### config.mk
export PLATFORM = asap7
export DESIGN_NAME = multicycle_control_fsm
export DESIGN_NICKNAME = d
export VERILOG_FILES = /design/src/rtl/multicycle_control_fsm.sv
export SDC_FILE = /design/constraint.sdc
export NUM_CORES = 1
export LEC_CHECK = 0
export BUFFER_PORTS_ARGS = -buffer_cell BUFx2_ASAP7_75t_R
export CORE_AREA = 1.5 1.5 10.6 10.8
export CORNER = BC
export CTS_CLUSTER_DIAMETER = 30
export DETAILED_ROUTE_END_ITERATION = 10
export DIE_AREA = 0 0 12.1 12.3
export GPL_TIMING_DRIVEN = 0
export PLACE_DENSITY = 0.68
export SLEW_MARGIN = 20
export SYNTH_ARGS = -nofsm -noshare
export SYNTH_HDL_FRONTEND = slang
export SYNTH_SLANG_ARGS = --single-unit
### constraint.sdc
# times in ps, capacitances in fF
create_clock -name clk -period 300 [get_ports clk]
set_input_delay 45 -clock clk [delete_from_list [all_inputs] [get_ports clk]]
set_output_delay 45 -clock clk [all_outputs]
set_load 0.5 [all_outputs]
### src/rtl/multicycle_control_fsm.sv
// Multicycle RV32I control sequencer: shares one ALU and one memory port across states.
// Define ILLEGAL_TRAP_EN to park undefined opcodes in TRAP instead of retiring them as NOPs.
module multicycle_control_fsm #(
    parameter int IMMSRC_W  = 3,
    parameter int ALUOP_W   = 2,
    parameter int ZERO_WAIT = 0,
    parameter int CNT_W     = 32
) (
    input  logic                clk,
    input  logic                rst_n,
    input  logic [6:0]          opcode,
    input  logic                Zero,
    input  logic                MemReady,
    output logic                MemReq,
    output logic                MemWrite,
    output logic                AdrSrc,
    output logic                IRWrite,
    output logic                PCWrite,
    output logic                RegWrite,
    output logic [1:0]          ResultSrc,
    output logic [1:0]          ALUSrcA,
    output logic [1:0]          ALUSrcB,
    output logic [IMMSRC_W-1:0] ImmSrc,
    output logic [ALUOP_W-1:0]  ALUOp,
    output logic [3:0]          State,
    output logic [CNT_W-1:0]    InstrRetired,
    output logic                IllegalOp
);

    typedef enum logic [3:0] {
        S_FETCH    = 4'd0,
        S_DECODE   = 4'd1,
        S_MEMADR   = 4'd2,
        S_MEMREAD  = 4'd3,
        S_MEMWB    = 4'd4,
        S_MEMWRITE = 4'd5,
        S_EXECR    = 4'd6,
        S_EXECI    = 4'd7,
        S_ALUWB    = 4'd8,
        S_BEQ      = 4'd9,
        S_JAL      = 4'd10,
        S_LUI      = 4'd11,
        S_TRAP     = 4'd12
    } state_t;

    localparam logic [6:0] OP_LOAD  = 7'b0000011;
    localparam logic [6:0] OP_STORE = 7'b0100011;
    localparam logic [6:0] OP_RTYPE = 7'b0110011;
    localparam logic [6:0] OP_ITYPE = 7'b0010011;
    localparam logic [6:0] OP_BEQ   = 7'b1100011;
    localparam logic [6:0] OP_JAL   = 7'b1101111;
    localparam logic [6:0] OP_LUI   = 7'b0110111;

    localparam logic [IMMSRC_W-1:0] IMM_I = IMMSRC_W'(3'b000);
    localparam logic [IMMSRC_W-1:0] IMM_S = IMMSRC_W'(3'b001);
    localparam logic [IMMSRC_W-1:0] IMM_B = IMMSRC_W'(3'b010);
    localparam logic [IMMSRC_W-1:0] IMM_U = IMMSRC_W'(3'b100);

    localparam logic [ALUOP_W-1:0] ALU_ADD  = ALUOP_W'(2'b00);
    localparam logic [ALUOP_W-1:0] ALU_SUB  = ALUOP_W'(2'b01);
    localparam logic [ALUOP_W-1:0] ALU_FUNC = ALUOP_W'(2'b10);

    state_t state;
    state_t next_state;
    logic   retire;
    logic   ready;

    // A zero-wait memory build treats every access as completing immediately.
    assign ready = MemReady | (ZERO_WAIT != 0);
    assign State = state;

    always_comb begin
        next_state = state;
        retire     = 1'b0;
        case (state)
            S_FETCH:    if (ready) next_state = S_DECODE;
            S_DECODE: begin
                case (opcode)
                    OP_LOAD, OP_STORE: next_state = S_MEMADR;
                    OP_RTYPE:          next_state = S_EXECR;
                    OP_ITYPE:          next_state = S_EXECI;
                    OP_BEQ:            next_state = S_BEQ;
                    OP_JAL:            next_state = S_JAL;
                    OP_LUI:            next_state = S_LUI;
                    default: begin
`ifdef ILLEGAL_TRAP_EN
                        next_state = S_TRAP;
`else
                        next_state = S_FETCH;
                        retire     = 1'b1;
`endif
                    end
                endcase
            end
            S_MEMADR:   next_state = (opcode == OP_LOAD) ? S_MEMREAD : S_MEMWRITE;
            S_MEMREAD:  if (ready) next_state = S_MEMWB;
            S_MEMWB: begin
                next_state = S_FETCH;
                retire     = 1'b1;
            end
            S_MEMWRITE: if (ready) begin
                next_state = S_FETCH;
                retire     = 1'b1;
            end
            S_EXECR, S_EXECI, S_JAL, S_LUI: next_state = S_ALUWB;
            S_ALUWB, S_BEQ: begin
                next_state = S_FETCH;
                retire     = 1'b1;
            end
            S_TRAP:     next_state = S_TRAP;
            default:    next_state = S_FETCH;
        endcase
    end

    always_ff @(posedge clk) begin
        if (!rst_n) begin
            state        <= S_FETCH;
            InstrRetired <= '0;
        end else begin
            state <= next_state;
            if (retire) InstrRetired <= InstrRetired + CNT_W'(1);
        end
    end

`ifdef ILLEGAL_TRAP_EN
    always_ff @(posedge clk) begin
        if (!rst_n)                    IllegalOp <= 1'b0;
        else if (next_state == S_TRAP) IllegalOp <= 1'b1;
    end
`else
    assign IllegalOp = 1'b0;
`endif

    always_comb begin
        MemReq    = 1'b0;
        MemWrite  = 1'b0;
        AdrSrc    = 1'b0;
        IRWrite   = 1'b0;
        PCWrite   = 1'b0;
        RegWrite  = 1'b0;
        ResultSrc = 2'b00;
        ALUSrcA   = 2'b00;
        ALUSrcB   = 2'b00;
        ImmSrc    = '0;
        ALUOp     = '0;
        case (state)
            S_FETCH: begin
                MemReq    = 1'b1;
                ALUSrcB   = 2'b10;
                ResultSrc = 2'b10;
                IRWrite   = ready;
                PCWrite   = ready;
            end
            S_DECODE: begin
                ALUSrcA = 2'b01;
                ALUSrcB = 2'b01;
                ImmSrc  = IMM_B;
                ALUOp   = ALU_ADD;
            end
            S_MEMADR: begin
                ALUSrcA = 2'b10;
                ALUSrcB = 2'b01;
                ImmSrc  = (opcode == OP_LOAD) ? IMM_I : IMM_S;
            end
            S_MEMREAD: begin
                MemReq = 1'b1;
                AdrSrc = 1'b1;
            end
            S_MEMWB: begin
                ResultSrc = 2'b01;
                RegWrite  = 1'b1;
            end
            S_MEMWRITE: begin
                MemReq   = 1'b1;
                MemWrite = 1'b1;
                AdrSrc   = 1'b1;
            end
            S_EXECR: begin
                ALUSrcA = 2'b10;
                ALUOp   = ALU_FUNC;
            end
            S_EXECI: begin
                ALUSrcA = 2'b10;
                ALUSrcB = 2'b01;
                ImmSrc  = IMM_I;
                ALUOp   = ALU_FUNC;
            end
            S_LUI: begin
                ALUSrcA = 2'b11;
                ALUSrcB = 2'b01;
                ImmSrc  = IMM_U;
            end
            S_JAL: begin
                ALUSrcA = 2'b01;
                ALUSrcB = 2'b10;
                PCWrite = 1'b1;
            end
            S_ALUWB:  RegWrite = 1'b1;
            S_BEQ: begin
                ALUSrcA = 2'b10;
                ALUOp   = ALU_SUB;
                PCWrite = Zero;
            end
            default: ;
        endcase
        // Reset abandons any access in flight, so strobes drop without waiting for the edge.
        if (!rst_n) begin
            MemReq   = 1'b0;
            MemWrite = 1'b0;
            IRWrite  = 1'b0;
            PCWrite  = 1'b0;
            RegWrite = 1'b0;
        end
    end

endmodule
==> reports/qor.log, run 1 <==
[outcome] outcome completed
[timing] final clock skew 3.91 ps
[synth] Synthesis Warnings 1
[synth] top cell type's share of synthesized area 29.0%
[global_route] first-pass GRT wire length 1.40 mm
[worst_setup_path] data arrival time of the critical path 294 ps
[detailed_routing] routed vias/inst 6.94
[detailed_routing] vias after detailed routing 3136
[timing] slew at the pin with the worst max-slew slack 91.0 ps
[timing] max-slew violation total from the final report 0
[worst_setup_path] R2R depth 8
[worst_setup_path] CP startpoint kind register
[synth] cell count after synthesis 314
[timing] worst slack on hold paths 35.1 ps
[timing] Final Cycle Share 87.2%
[finish] final design utilization 52.2%
[clocking] post_cts resized 0
[timing] final setup vio count 0
[synth] count of different cell masters after synthesis 34
[finish] total inserted antenna cells 0
[worst_setup_path] Crit path largest cell delay 49 ps
[global_route] All-Layer GR Usage 7.00%
[clocking] Post CTS Setup Buffer Count 0
[worst_setup_path] number of buffer and inverter instances along the worst setup path 2
[worst_setup_path] Worst Path Max Fanout 10
[synth] number of synthesized register bits 36
[die] die boundary width 12.1 um
[timing] final worst path period need 262 ps
[die] initial core utilization 43.5%
[clocking] Max Buffers Root-to-Sink 2
[clocking] Num Clock Sinks 36
[place] global placement routability congestion 0.516
[worst_setup_path] source of the worst register-to-register timing path InstrRetired[3]
[die] CORE AREA 83.3 um2
[die] die span in y 12.3 um
[finish] non-filler cells, final 452
[synth] Cell Area, Synth 36.2 um2
[worst_hold_path] Worst Hold Launch rst_n
[clocking] TritonCTS clock tree built
[worst_setup_path] endpoint of the worst register-to-register path InstrRetired[20]
[place] area of placed instances 42.8 um2
[worst_hold_path] end point of the worst hold path InstrRetired[21]
[worst_setup_path] data required time of the worst path 332 ps
[worst_setup_path] worst setup path category reg -> reg
[finish] final instance area 43.5 um2
[worst_setup_path] cell class contributing the biggest share of worst-path delay simple AND/OR/NAND/NOR gates
[worst_setup_path] worst setup slack for register-to-register paths 38 ps
[global_route] via count of the first global-routing pass 2921
[worst_setup_path] worst setup path startpoint InstrRetired[3]
[synth] number of nets produced by synthesis 325
[die] die area 149 um2
[worst_setup_path] slowest CP cell DFFHQNx1_ASAP7_75t_R
[global_route] pin count of the biggest net entering global routing 11
[timing] maximum achievable frequency 3820 MHz
[clocking] clock latency of the later-clocked register in the worst-skew pair 39 ps
[timing] RSZ-0062 raised after global routing no
[finish] fraction of layout instances using a drive strength above 1 41.4%
[worst_hold_path] number of cells on the worst hold path 3
[clocking] number of clock buffers inserted by TritonCTS 5
[detailed_routing] 1st-iter DRT viols 102
[clocking] Root Driver BUFx2_ASAP7_75t_R
[detailed_routing] final wirelength 846 um
[global_route] leftover overflow at the end of global routing 0
[place] HPWL Detailed 650 um
[worst_setup_path] Critical Path End Type register
[detailed_routing] residual antenna-violating net count after detailed routing 0
[timing] max-slew headroom at the worst pin 71.6%
[worst_hold_path] Hold Path Class in -> reg
[place] worst slack, placed 36.1 ps
[detailed_routing] routed len/inst 1.87 um
[detailed_routing] DRC 0
[place] number of cells in the design after placement 445
[worst_setup_path] CP Cell Sequence OR5x1, BUFx6f, OR3x2, OR3x2, BUFx6f, OR4x1, NOR3x1, OA21x2
[synth] average cell area after synthesis 0.115 um2
[pwr] Power Dens Cells 12300 nW/um2
[pwr] Worst IR Drop VDD 0.00339 V
[finish] # nets final 395
[synth] proportion of synthesized chip area in sequential cells 29.0%
[pwr] leak pwr 29.0 nW
[clocking] CTS H-tree lvls 2
[synth] Yosys top cell by area DFFHQNx1_ASAP7_75t_R
[die] IO Count 65
[finish] relative area change from synthesis to final layout 20.0%
[synth] synth top area cells DFFHQNx1_ASAP7_75t_R (29%), OAI21x1_ASAP7_75t_R (6.1%), OA21x2_ASAP7_75t_R (5.6%), INVx1_ASAP7_75t_R (5.4%), OR4x1_ASAP7_75t_R (5.4%)
[place] Port Buffers 63
[die] number of standard-cell rows in the floorplan 34
[timing] final worst-path setup slack 38.5 ps
[flow_run] Maximum Capacitance Violations 0
[clocking] quantity of hold-fixing buffers added after cts 0
[timing] Setup TNS 0 ps
[detailed_routing] Initial DRT Pass Iterations 3
[pwr] total power draw 535 uW
[clocking] clock transition time at the flip-flop clock pins of the worst setup and hold paths 25 ps
[timing] Final Hold Violating Endpoints 0
tightest hold or removal path, stage by stage:
cell and delay [ps]:
BUFx2_ASAP7_75t_R 15, AND4x1_ASAP7_75t_R 12, OR2x2_ASAP7_75t_R 15
placed cells by master, fill, tap and decap left out, drive strengths merged, types with 2 or more instances in the layout:
cell type / n
BUF: 89
INV: 46
DFFHQN: 36
OR3: 27
OR4: 23
AND3: 22
OA21: 20
OAI21: 19
AO21: 17
AND2: 13
OA211: 12
AOI21: 10
OR2: 9
NAND2: 8
NOR3: 7
NOR2: 6
AND4: 4
OR5: 4
AO32: 3
XNOR2: 2
flip-flops by register name, summed over array words and instances, names as in the netlist:
signal,count
InstrRetired,32
State,4
cell type report:
type / instances / area (um2)
fillers: 491 / 39.8
repair buffers: 63 / 4.59
clock buffers: 7 / 0.671
flip-flops and latches: 36 / 10.5
plain buffers: 19 / 1.65
multi-input cells: 212 / 22.0
tie cells: 1 / 0.0437
well taps: 68 / 1.98
inverters: 46 / 2.03
how the worst max path moves through the flow:
stage | slack (ps) | depth (start not counted) | endpoint
after global placement | 37 | 9 | InstrRetired[14]
after detailed placement | 36 | 9 | InstrRetired[16]
after floorplan | 54 | 8 | InstrRetired[20]
after global routing | 32 | 8 | InstrRetired[20]
after CTS | 42 | 8 | InstrRetired[20]
final | 38 | 8 | InstrRetired[20]
cell families after synthesis:
logic type / count (synthesis) / share of synthesized area, %
other cells: 1 / 0.121
compound gates: 84 / 25.4
flops: 36 / 29.0
buf+inv: 65 / 10.1
xor+xnor: 3 / 1.33
simple gates: 125 / 34.0
metal layers:
layer	GRT usage (%)	routed length, um	up-vias
M7	0	0	-
M6	0	0	0
M5	1.75	30	0
M4	2.46	84	43
M3	14.0	403	190
M2	15.8	327	1659
M1	-	-	1244
Yosys cell counts:
cell	number
INVx1_ASAP7_75t_R	45
DFFHQNx1_ASAP7_75t_R	36
AND3x1_ASAP7_75t_R	22
OA21x2_ASAP7_75t_R	20
OR3x1_ASAP7_75t_R	20
OAI21x1_ASAP7_75t_R	19
OR4x1_ASAP7_75t_R	19
AO21x1_ASAP7_75t_R	17
BUFx2_ASAP7_75t_R	15
AND2x2_ASAP7_75t_R	13
OA211x2_ASAP7_75t_R	12
AOI21x1_ASAP7_75t_R	10
NAND2x1_ASAP7_75t_R	8
NOR3x1_ASAP7_75t_R	7
OR2x2_ASAP7_75t_R	7
NOR2x1_ASAP7_75t_R	6
OR3x2_ASAP7_75t_R	5
AND4x1_ASAP7_75t_R	4
OR4x2_ASAP7_75t_R	4
OR5x1_ASAP7_75t_R	4
AO32x1_ASAP7_75t_R	3
BUFx6f_ASAP7_75t_R	3
OR2x4_ASAP7_75t_R	2
OR3x4_ASAP7_75t_R	2
XNOR2x2_ASAP7_75t_R	2
AND5x1_ASAP7_75t_R	1
AOI211x1_ASAP7_75t_R	1
BUFx4f_ASAP7_75t_R	1
INVx2_ASAP7_75t_R	1
NAND3x1_ASAP7_75t_R	1
OA31x2_ASAP7_75t_R	1
OAI22x1_ASAP7_75t_R	1
TIELOx1_ASAP7_75t_R	1
XOR2x2_ASAP7_75t_R	1
where the power goes:
group          internal, mW  switching (mW)
registers             0.192         0.00710
logic                0.0981           0.128
clock network        0.0492          0.0609
total                 0.339           0.195
(Power assumes the default switching activity.)
==> inputs of run 2 (changes only) <==
Settings changed: PLACE_DENSITY 0.68 to 0.69.
==> reports/qor.log, run 2 (synthesis gave the netlist of run 1 again) <==
[clocking] post_cts resized 0 [unchanged]
[outcome] outcome completed [unchanged]
[timing] Final Cycle Share 87.1% [was 87.2%]
[clocking] Max Buffers Root-to-Sink 2 [unchanged]
[timing] final setup vio count 0 [unchanged]
[detailed_routing] DRC 0 [unchanged]
[detailed_routing] M2 wire length 326 um [was 327 um]
[die] IO Count 65 [unchanged]
[die] initial core utilization 43.5% [unchanged]
[global_route] pin count of the biggest net entering global routing 12 [was 11]
[timing] max-slew violation total from the final report 0 [unchanged]
[worst_setup_path] worst setup path category reg -> reg [unchanged]
[clocking] CTS H-tree lvls 2 [unchanged]
[pwr] Power Dens Cells 12900 nW/um2 [was 12300 nW/um2]
[finish] total inserted antenna cells 0 [unchanged]
[die] number of standard-cell rows in the floorplan 34 [unchanged]
[detailed_routing] routed vias/inst 6.82 [was 6.94]
[detailed_routing] vias after detailed routing 3091 [was 3136]
[pwr] relative contribution of combinational cells to total power 40.0% [was 42.2%]
[timing] slew at the pin with the worst max-slew slack 91.8 ps [was 91.0 ps]
[finish] relative area change from synthesis to final layout 20.8% [was 20.0%]
[finish] Register Area 10.5 um2 [unchanged]
[worst_setup_path] data arrival time of the critical path 301 ps [was 294 ps]
[worst_hold_path] Hold Path Class in -> reg [unchanged]
[clocking] TritonCTS clock tree built [unchanged]
[global_route] via count of the first global-routing pass 2842 [was 2921]
[detailed_routing] residual antenna-violating net count after detailed routing 0 [unchanged]
[clocking] clock latency of the later-clocked register in the worst-skew pair 39 ps [about the same]
[worst_setup_path] Critical Path End Type register [unchanged]
[worst_setup_path] source of the worst register-to-register timing path InstrRetired[3] [unchanged]
[worst_setup_path] worst setup slack for register-to-register paths 39 ps [was 38 ps]
[finish] fraction of layout instances using a drive strength above 1 41.6% [was 41.4%]
[clocking] number of clock buffers inserted by TritonCTS 5 [unchanged]
[worst_setup_path] Worst Path Max Fanout 10 [unchanged]
[global_route] All-Layer GR Usage 6.85% [was 7.00%]
[detailed_routing] routed length on M4 76 um [was 84 um]
[die] die area 149 um2 [unchanged]
[finish] fill cell total of the finished layout 481 [was 491]
[clocking] Root Driver BUFx2_ASAP7_75t_R [unchanged]
[die] die boundary width 12.1 um [unchanged]
[timing] final worst path period need 261 ps [was 262 ps]
[timing] Setup TNS 0 ps [unchanged]
[detailed_routing] M3 routed WL 396 um [was 403 um]
[pwr] leak pwr 29.2 nW [was 29.0 nW]
[finish] leading cell type in the layout, fill and taps excluded BUFx2_ASAP7_75t_R [unchanged]
[timing] maximum achievable frequency 3830 MHz [was 3820 MHz]
[timing] Final Hold Violating Endpoints 0 [unchanged]
[finish] # nets final 395 [unchanged]
[pwr] Switching Share 35.0% [was 36.5%]
[worst_hold_path] number of cells on the worst hold path 3 [unchanged]
[clocking] quantity of hold-fixing buffers added after cts 0 [unchanged]
[pwr] Clk pwr share 24.7% [was 20.6%]
[worst_hold_path] end point of the worst hold path InstrRetired[21] [unchanged]
[finish] total area of multi-input combinational cells 22.0 um2 [unchanged]
[pwr] part of the power in registers 35.4% [was 37.3%]
[clocking] clock transition time at the flip-flop clock pins of the worst setup and hold paths 26 ps [was 25 ps]
[detailed_routing] 1st-iter DRT viols 89 [was 102]
[global_route] leftover overflow at the end of global routing 0 [unchanged]
[timing] final clock skew 3.63 ps [was 3.91 ps]
[timing] max-slew headroom at the worst pin 71.3% [was 71.6%]
[finish] Largest register FFs 32 [unchanged]
[place] global placement routability congestion 0.518 [was 0.516]
[clocking] Post CTS Setup Buffer Count 0 [unchanged]
[finish] most frequent cells in the layout BUFx2_ASAP7_75t_R (83), INVx1_ASAP7_75t_R (45), DFFHQNx1_ASAP7_75t_R (36) [was BUFx2_ASAP7_75t_R (84), INVx1_ASAP7_75t_R (45), DFFHQNx1_ASAP7_75t_R (36)]
[timing] RSZ-0062 raised after global routing no [unchanged]
[timing] final worst-path setup slack 38.8 ps [was 38.5 ps]
[worst_setup_path] R2R depth 8 [unchanged]
[pwr] Int Power 366 uW [was 339 uW]
[pwr] net switching component of the power 197 uW [was 195 uW]
[detailed_routing] routed len/inst 1.83 um [was 1.87 um]
[global_route] first-pass GRT wire length 1.36 mm [was 1.40 mm]
[die] die span in y 12.3 um [unchanged]
[clocking] Num Clock Sinks 36 [unchanged]
[worst_setup_path] data required time of the worst path 340 ps [was 332 ps]
[detailed_routing] Initial DRT Pass Iterations 4 [was 3]
[worst_setup_path] endpoint of the worst register-to-register path InstrRetired[20] [unchanged]
[detailed_routing] final wirelength 831 um [was 846 um]
[pwr] Worst IR Drop VDD 0.00389 V [was 0.00339 V]
[die] CORE AREA 83.3 um2 [unchanged]
[place] HPWL Detailed 643 um [was 650 um]
[place] worst slack, placed 37.6 ps [was 36.1 ps]
[worst_setup_path] CP startpoint kind register [unchanged]
[worst_hold_path] Worst Hold Launch rst_n [unchanged]
[flow_run] Maximum Capacitance Violations 0 [unchanged]
[place] Port Buffers 63 [unchanged]
[finish] register ranked first by flip-flop count InstrRetired [unchanged]
[run 2: worst max path at each step]
stage / start / to / slack (ps) / cells past startpoint
6_report: InstrRetired[3] / InstrRetired[20] / 39 / 8
5_1_grt: InstrRetired[3] / InstrRetired[20] / 32 / 8
4_1_cts: InstrRetired[3] / InstrRetired[20] / 41 / 8
3_5_place_dp: opcode[1] / InstrRetired[16] / 38 / 9
3_3_place_gp: opcode[1] / InstrRetired[14] / 37 / 9
2_1_floorplan: InstrRetired[3] / InstrRetired[20] / 54 / 8
[run 2: area by class of cell]
cell class / count / share of cell area [%]
plain buffers: 19 / 3.77
clock buffers: 8 / 2.17
inverters: 46 / 4.63
multi-input cells: 212 / 50.3
flip-flops and latches: 36 / 24.0
well taps: 68 / 4.53
tie cells: 1 / 0.100
repair buffers: 63 / 10.5
[run 2: worst max-delay path, stage by stage, from the launching register on]
cell	delay (ps)
DFFHQNx1_ASAP7_75t_R	49
OR5x1_ASAP7_75t_R	38
BUFx6f_ASAP7_75t_R	18
OR3x2_ASAP7_75t_R	30
OR3x2_ASAP7_75t_R	34
BUFx6f_ASAP7_75t_R	20
OR4x1_ASAP7_75t_R	32
OA21x2_ASAP7_75t_R	20
OA21x2_ASAP7_75t_R	16
[run 2: metal layers]
metal,vias to the layer above,share of wire (%),track usage (%)
M4,43,9.1,2.65
M2,1618,39,15.6
M5,0,3.9,2.02
M7,-,0,0
M6,0,0,0
M3,185,48,13.1
M1,1245,-,-
[run 2: per-stage QoR]
| step | area, um2 | total power, mW | hold slack [ps] | instances | util (%) |
|---|---|---|---|---|---|
| final | 43.8 | 0.563 | 35.3 | 453 | 52.5 |
| after global routing | 43.8 | 0.581 | 33.5 | 453 | 52.5 |
| after CTS | 43.8 | 0.567 | 34.7 | 453 | 52.5 |
| after detailed placement | 42.8 | 0.432 | 49.1 | 445 | 51.4 |
| after global placement | 42.8 | 0.432 | 48.1 | 445 | 51.4 |
| after floorplan | 36.2 | 0.381 | 46.0 | 314 | - |
[run 2: power by group through the flow]
stage	clock, mW	combinational, mW	sequential, mW
2_1_floorplan	0	0.175	0.206
3_3_place_gp	0	0.226	0.207
3_5_place_dp	0	0.226	0.207
4_1_cts	0.141	0.226	0.199
5_1_grt	0.145	0.236	0.200
6_report	0.139	0.225	0.199
==> inputs of run 3 (changes only) <==
Settings changed: CTS_BUF_LIST from default to BUFx4_ASAP7_75t_R BUFx8_ASAP7_75t_R BUFx16f_ASAP7_75t_R.
==> reports/qor.log, run 3 (synthesis gave the netlist of run 1 again) <==
[outcome] outcome completed [unchanged]
[detailed_routing] residual antenna-violating net count after detailed routing 0 [unchanged]
[worst_setup_path] Worst Path Max Fanout 10 [unchanged]
[detailed_routing] final wirelength 834 um [was 831 um]
[global_route] All-Layer GR Usage 6.84% [was 6.85%]
[worst_setup_path] Critical Path End Type register [unchanged]
[timing] RSZ-0062 raised after global routing no [unchanged]
[place] global placement routability congestion 0.518 [unchanged]
[finish] non-filler cells, final 453 [unchanged]
[die] IO Count 65 [unchanged]
[clocking] Max Buffers Root-to-Sink 2 [unchanged]
[timing] maximum achievable frequency 3810 MHz [was 3830 MHz]
[timing] final clock skew 2.59 ps [was 3.63 ps]
[die] initial core utilization 43.5% [unchanged]
[place] area of placed instances 42.8 um2 [unchanged]
[finish] Largest register FFs 32 [unchanged]
[clocking] post_cts resized 0 [unchanged]
[worst_setup_path] worst setup path category reg -> reg [unchanged]
[finish] total inserted antenna cells 0 [unchanged]
[global_route] pin count of the biggest net entering global routing 12 [unchanged]
[place] worst slack, placed 37.6 ps [unchanged]
[die] die boundary width 12.1 um [unchanged]
[clocking] clock transition time at the flip-flop clock pins of the worst setup and hold paths 17 ps [was 26 ps]
[clocking] TritonCTS clock tree built [unchanged]
[finish] final instance area 43.6 um2 [was 43.8 um2]
[finish] relative area change from synthesis to final layout 20.4% [was 20.8%]
[detailed_routing] routed len/inst 1.84 um [was 1.83 um]
[die] die area 149 um2 [unchanged]
[pwr] Worst IR Drop VDD 0.00394 V [was 0.00389 V]
[detailed_routing] vias after detailed routing 3112 [was 3091]
[timing] Setup TNS 0 ps [unchanged]
[timing] slew at the pin with the worst max-slew slack 91.1 ps [was 91.8 ps]
[worst_setup_path] data required time of the worst path 340 ps [about the same]
[pwr] leak pwr 29.1 nW [was 29.2 nW]
[detailed_routing] 1st-iter DRT viols 105 [was 89]
[timing] final worst path period need 262 ps [was 261 ps]
[timing] Final Cycle Share 87.5% [was 87.1%]
[die] die span in y 12.3 um [unchanged]
[finish] most frequent cells in the layout BUFx2_ASAP7_75t_R (78), INVx1_ASAP7_75t_R (45), DFFHQNx1_ASAP7_75t_R (36) [was BUFx2_ASAP7_75t_R (83), INVx1_ASAP7_75t_R (45), DFFHQNx1_ASAP7_75t_R (36)]
[timing] max-slew headroom at the worst pin 71.5% [was 71.3%]
[global_route] first-pass GRT wire length 1.36 mm [about the same]
[pwr] Power Dens Cells 12500 nW/um2 [was 12900 nW/um2]
[detailed_routing] routed vias/inst 6.87 [was 6.82]
[clocking] quantity of hold-fixing buffers added after cts 0 [unchanged]
[finish] leading cell type in the layout, fill and taps excluded BUFx2_ASAP7_75t_R [unchanged]
[worst_hold_path] Hold Path Class in -> reg [unchanged]
[timing] final setup vio count 0 [unchanged]
[clocking] number of clock buffers inserted by TritonCTS 5 [unchanged]
[finish] # nets final 395 [unchanged]
[clocking] Root Driver BUFx4_ASAP7_75t_R [was BUFx2_ASAP7_75t_R]
[finish] fraction of layout instances using a drive strength above 1 41.6% [unchanged]
[worst_setup_path] CP Cell Sequence OR5x1, BUFx6f, OR3x2, OR3x2, BUFx6f, OR4x1, OA21x2, OA21x2 [unchanged]
[worst_setup_path] data arrival time of the critical path 303 ps [was 301 ps]
[timing] Final Hold Violating Endpoints 0 [unchanged]
[worst_setup_path] Crit path largest cell delay 47 ps [was 49 ps]
[detailed_routing] DRC 0 [unchanged]
[timing] final worst-path setup slack 37.6 ps [was 38.8 ps]
[die] CORE AREA 83.3 um2 [unchanged]
[worst_setup_path] slowest CP cell DFFHQNx1_ASAP7_75t_R [unchanged]
[detailed_routing] Initial DRT Pass Iterations 4 [unchanged]
[clocking] CTS H-tree lvls 2 [unchanged]
[finish] register ranked first by flip-flop count InstrRetired [unchanged]
[clocking] Num Clock Sinks 36 [unchanged]
[place] Port Buffers 63 [unchanged]
[timing] max-slew violation total from the final report 0 [unchanged]
[worst_setup_path] CP startpoint kind register [unchanged]
[global_route] via count of the first global-routing pass 2851 [was 2842]
[clocking] Post CTS Setup Buffer Count 0 [unchanged]
[die] number of standard-cell rows in the floorplan 34 [unchanged]
[place] HPWL Detailed 643 um [unchanged]
[global_route] leftover overflow at the end of global routing 0 [unchanged]
[finish] fill cell total of the finished layout 482 [was 481]
[timing] worst slack on hold paths 33.8 ps [was 35.3 ps]
[clocking] clock latency of the later-clocked register in the worst-skew pair 42 ps [was 39 ps]
[place] number of cells in the design after placement 445 [unchanged]
[flow_run] Maximum Capacitance Violations 0 [unchanged]
[run 3: power breakdown]
part	switching [mW]	internal (mW)	total [mW]	leakage, nW
Sequential	0.00696	0.193	0.200	5.93
Combinational	0.127	0.0980	0.225	22.6
Clock	0.0633	0.0570	0.120	0.598
Total	0.197	0.348	0.545	29.1
[run 3: final timing paths]
kind                                         end  slack, ps        startpoint  cells after the start
worst max-delay path            InstrRetired[20]         38   InstrRetired[3]                      8
worst min-delay path            InstrRetired[21]         34             rst_n                      3
worst max register to register  InstrRetired[20]         38   InstrRetired[3]                      8
worst min register to register  InstrRetired[31]         49  InstrRetired[31]                      3
[run 3: per-stage QoR]
stage               util (%)  total power, mW
finish                  52.4            0.545
global route            52.4            0.563
CTS                     52.4            0.548
detailed placement      51.4            0.432
global placement        51.4            0.432
floorplan                  -            0.381
[run 3: worst max-delay path: cells and delay by family (launching register included)]
family	cells	cell delay (ps)
compound gates	2	36
flops	1	47
simple gates	4	135
buf+inv	2	37
[run 3: metal layers]
layer	up-vias	global-route usage [%]	routed length [um]
M6	0	0	0
M2	1648	15.6	332
M3	177	13.1	398
M7	-	0	0
M5	0	1.94	31
M4	42	2.65	71
M1	1245	-	-
[run 3: area by class of cell]
cell class | instances | area [um2] | share of cell area [%]
buffer | 19 | 1.65 | 3.78
clock buffer | 6 | 0.685 | 1.57
clock inverter | 2 | 0.117 | 0.267
inverter | 46 | 2.03 | 4.65
multi-input combinational | 212 | 22.0 | 50.5
sequential | 36 | 10.5 | 24.1
tap | 68 | 1.98 | 4.55
tie | 1 | 0.0437 | 0.100
timing repair buffer | 63 | 4.59 | 10.5
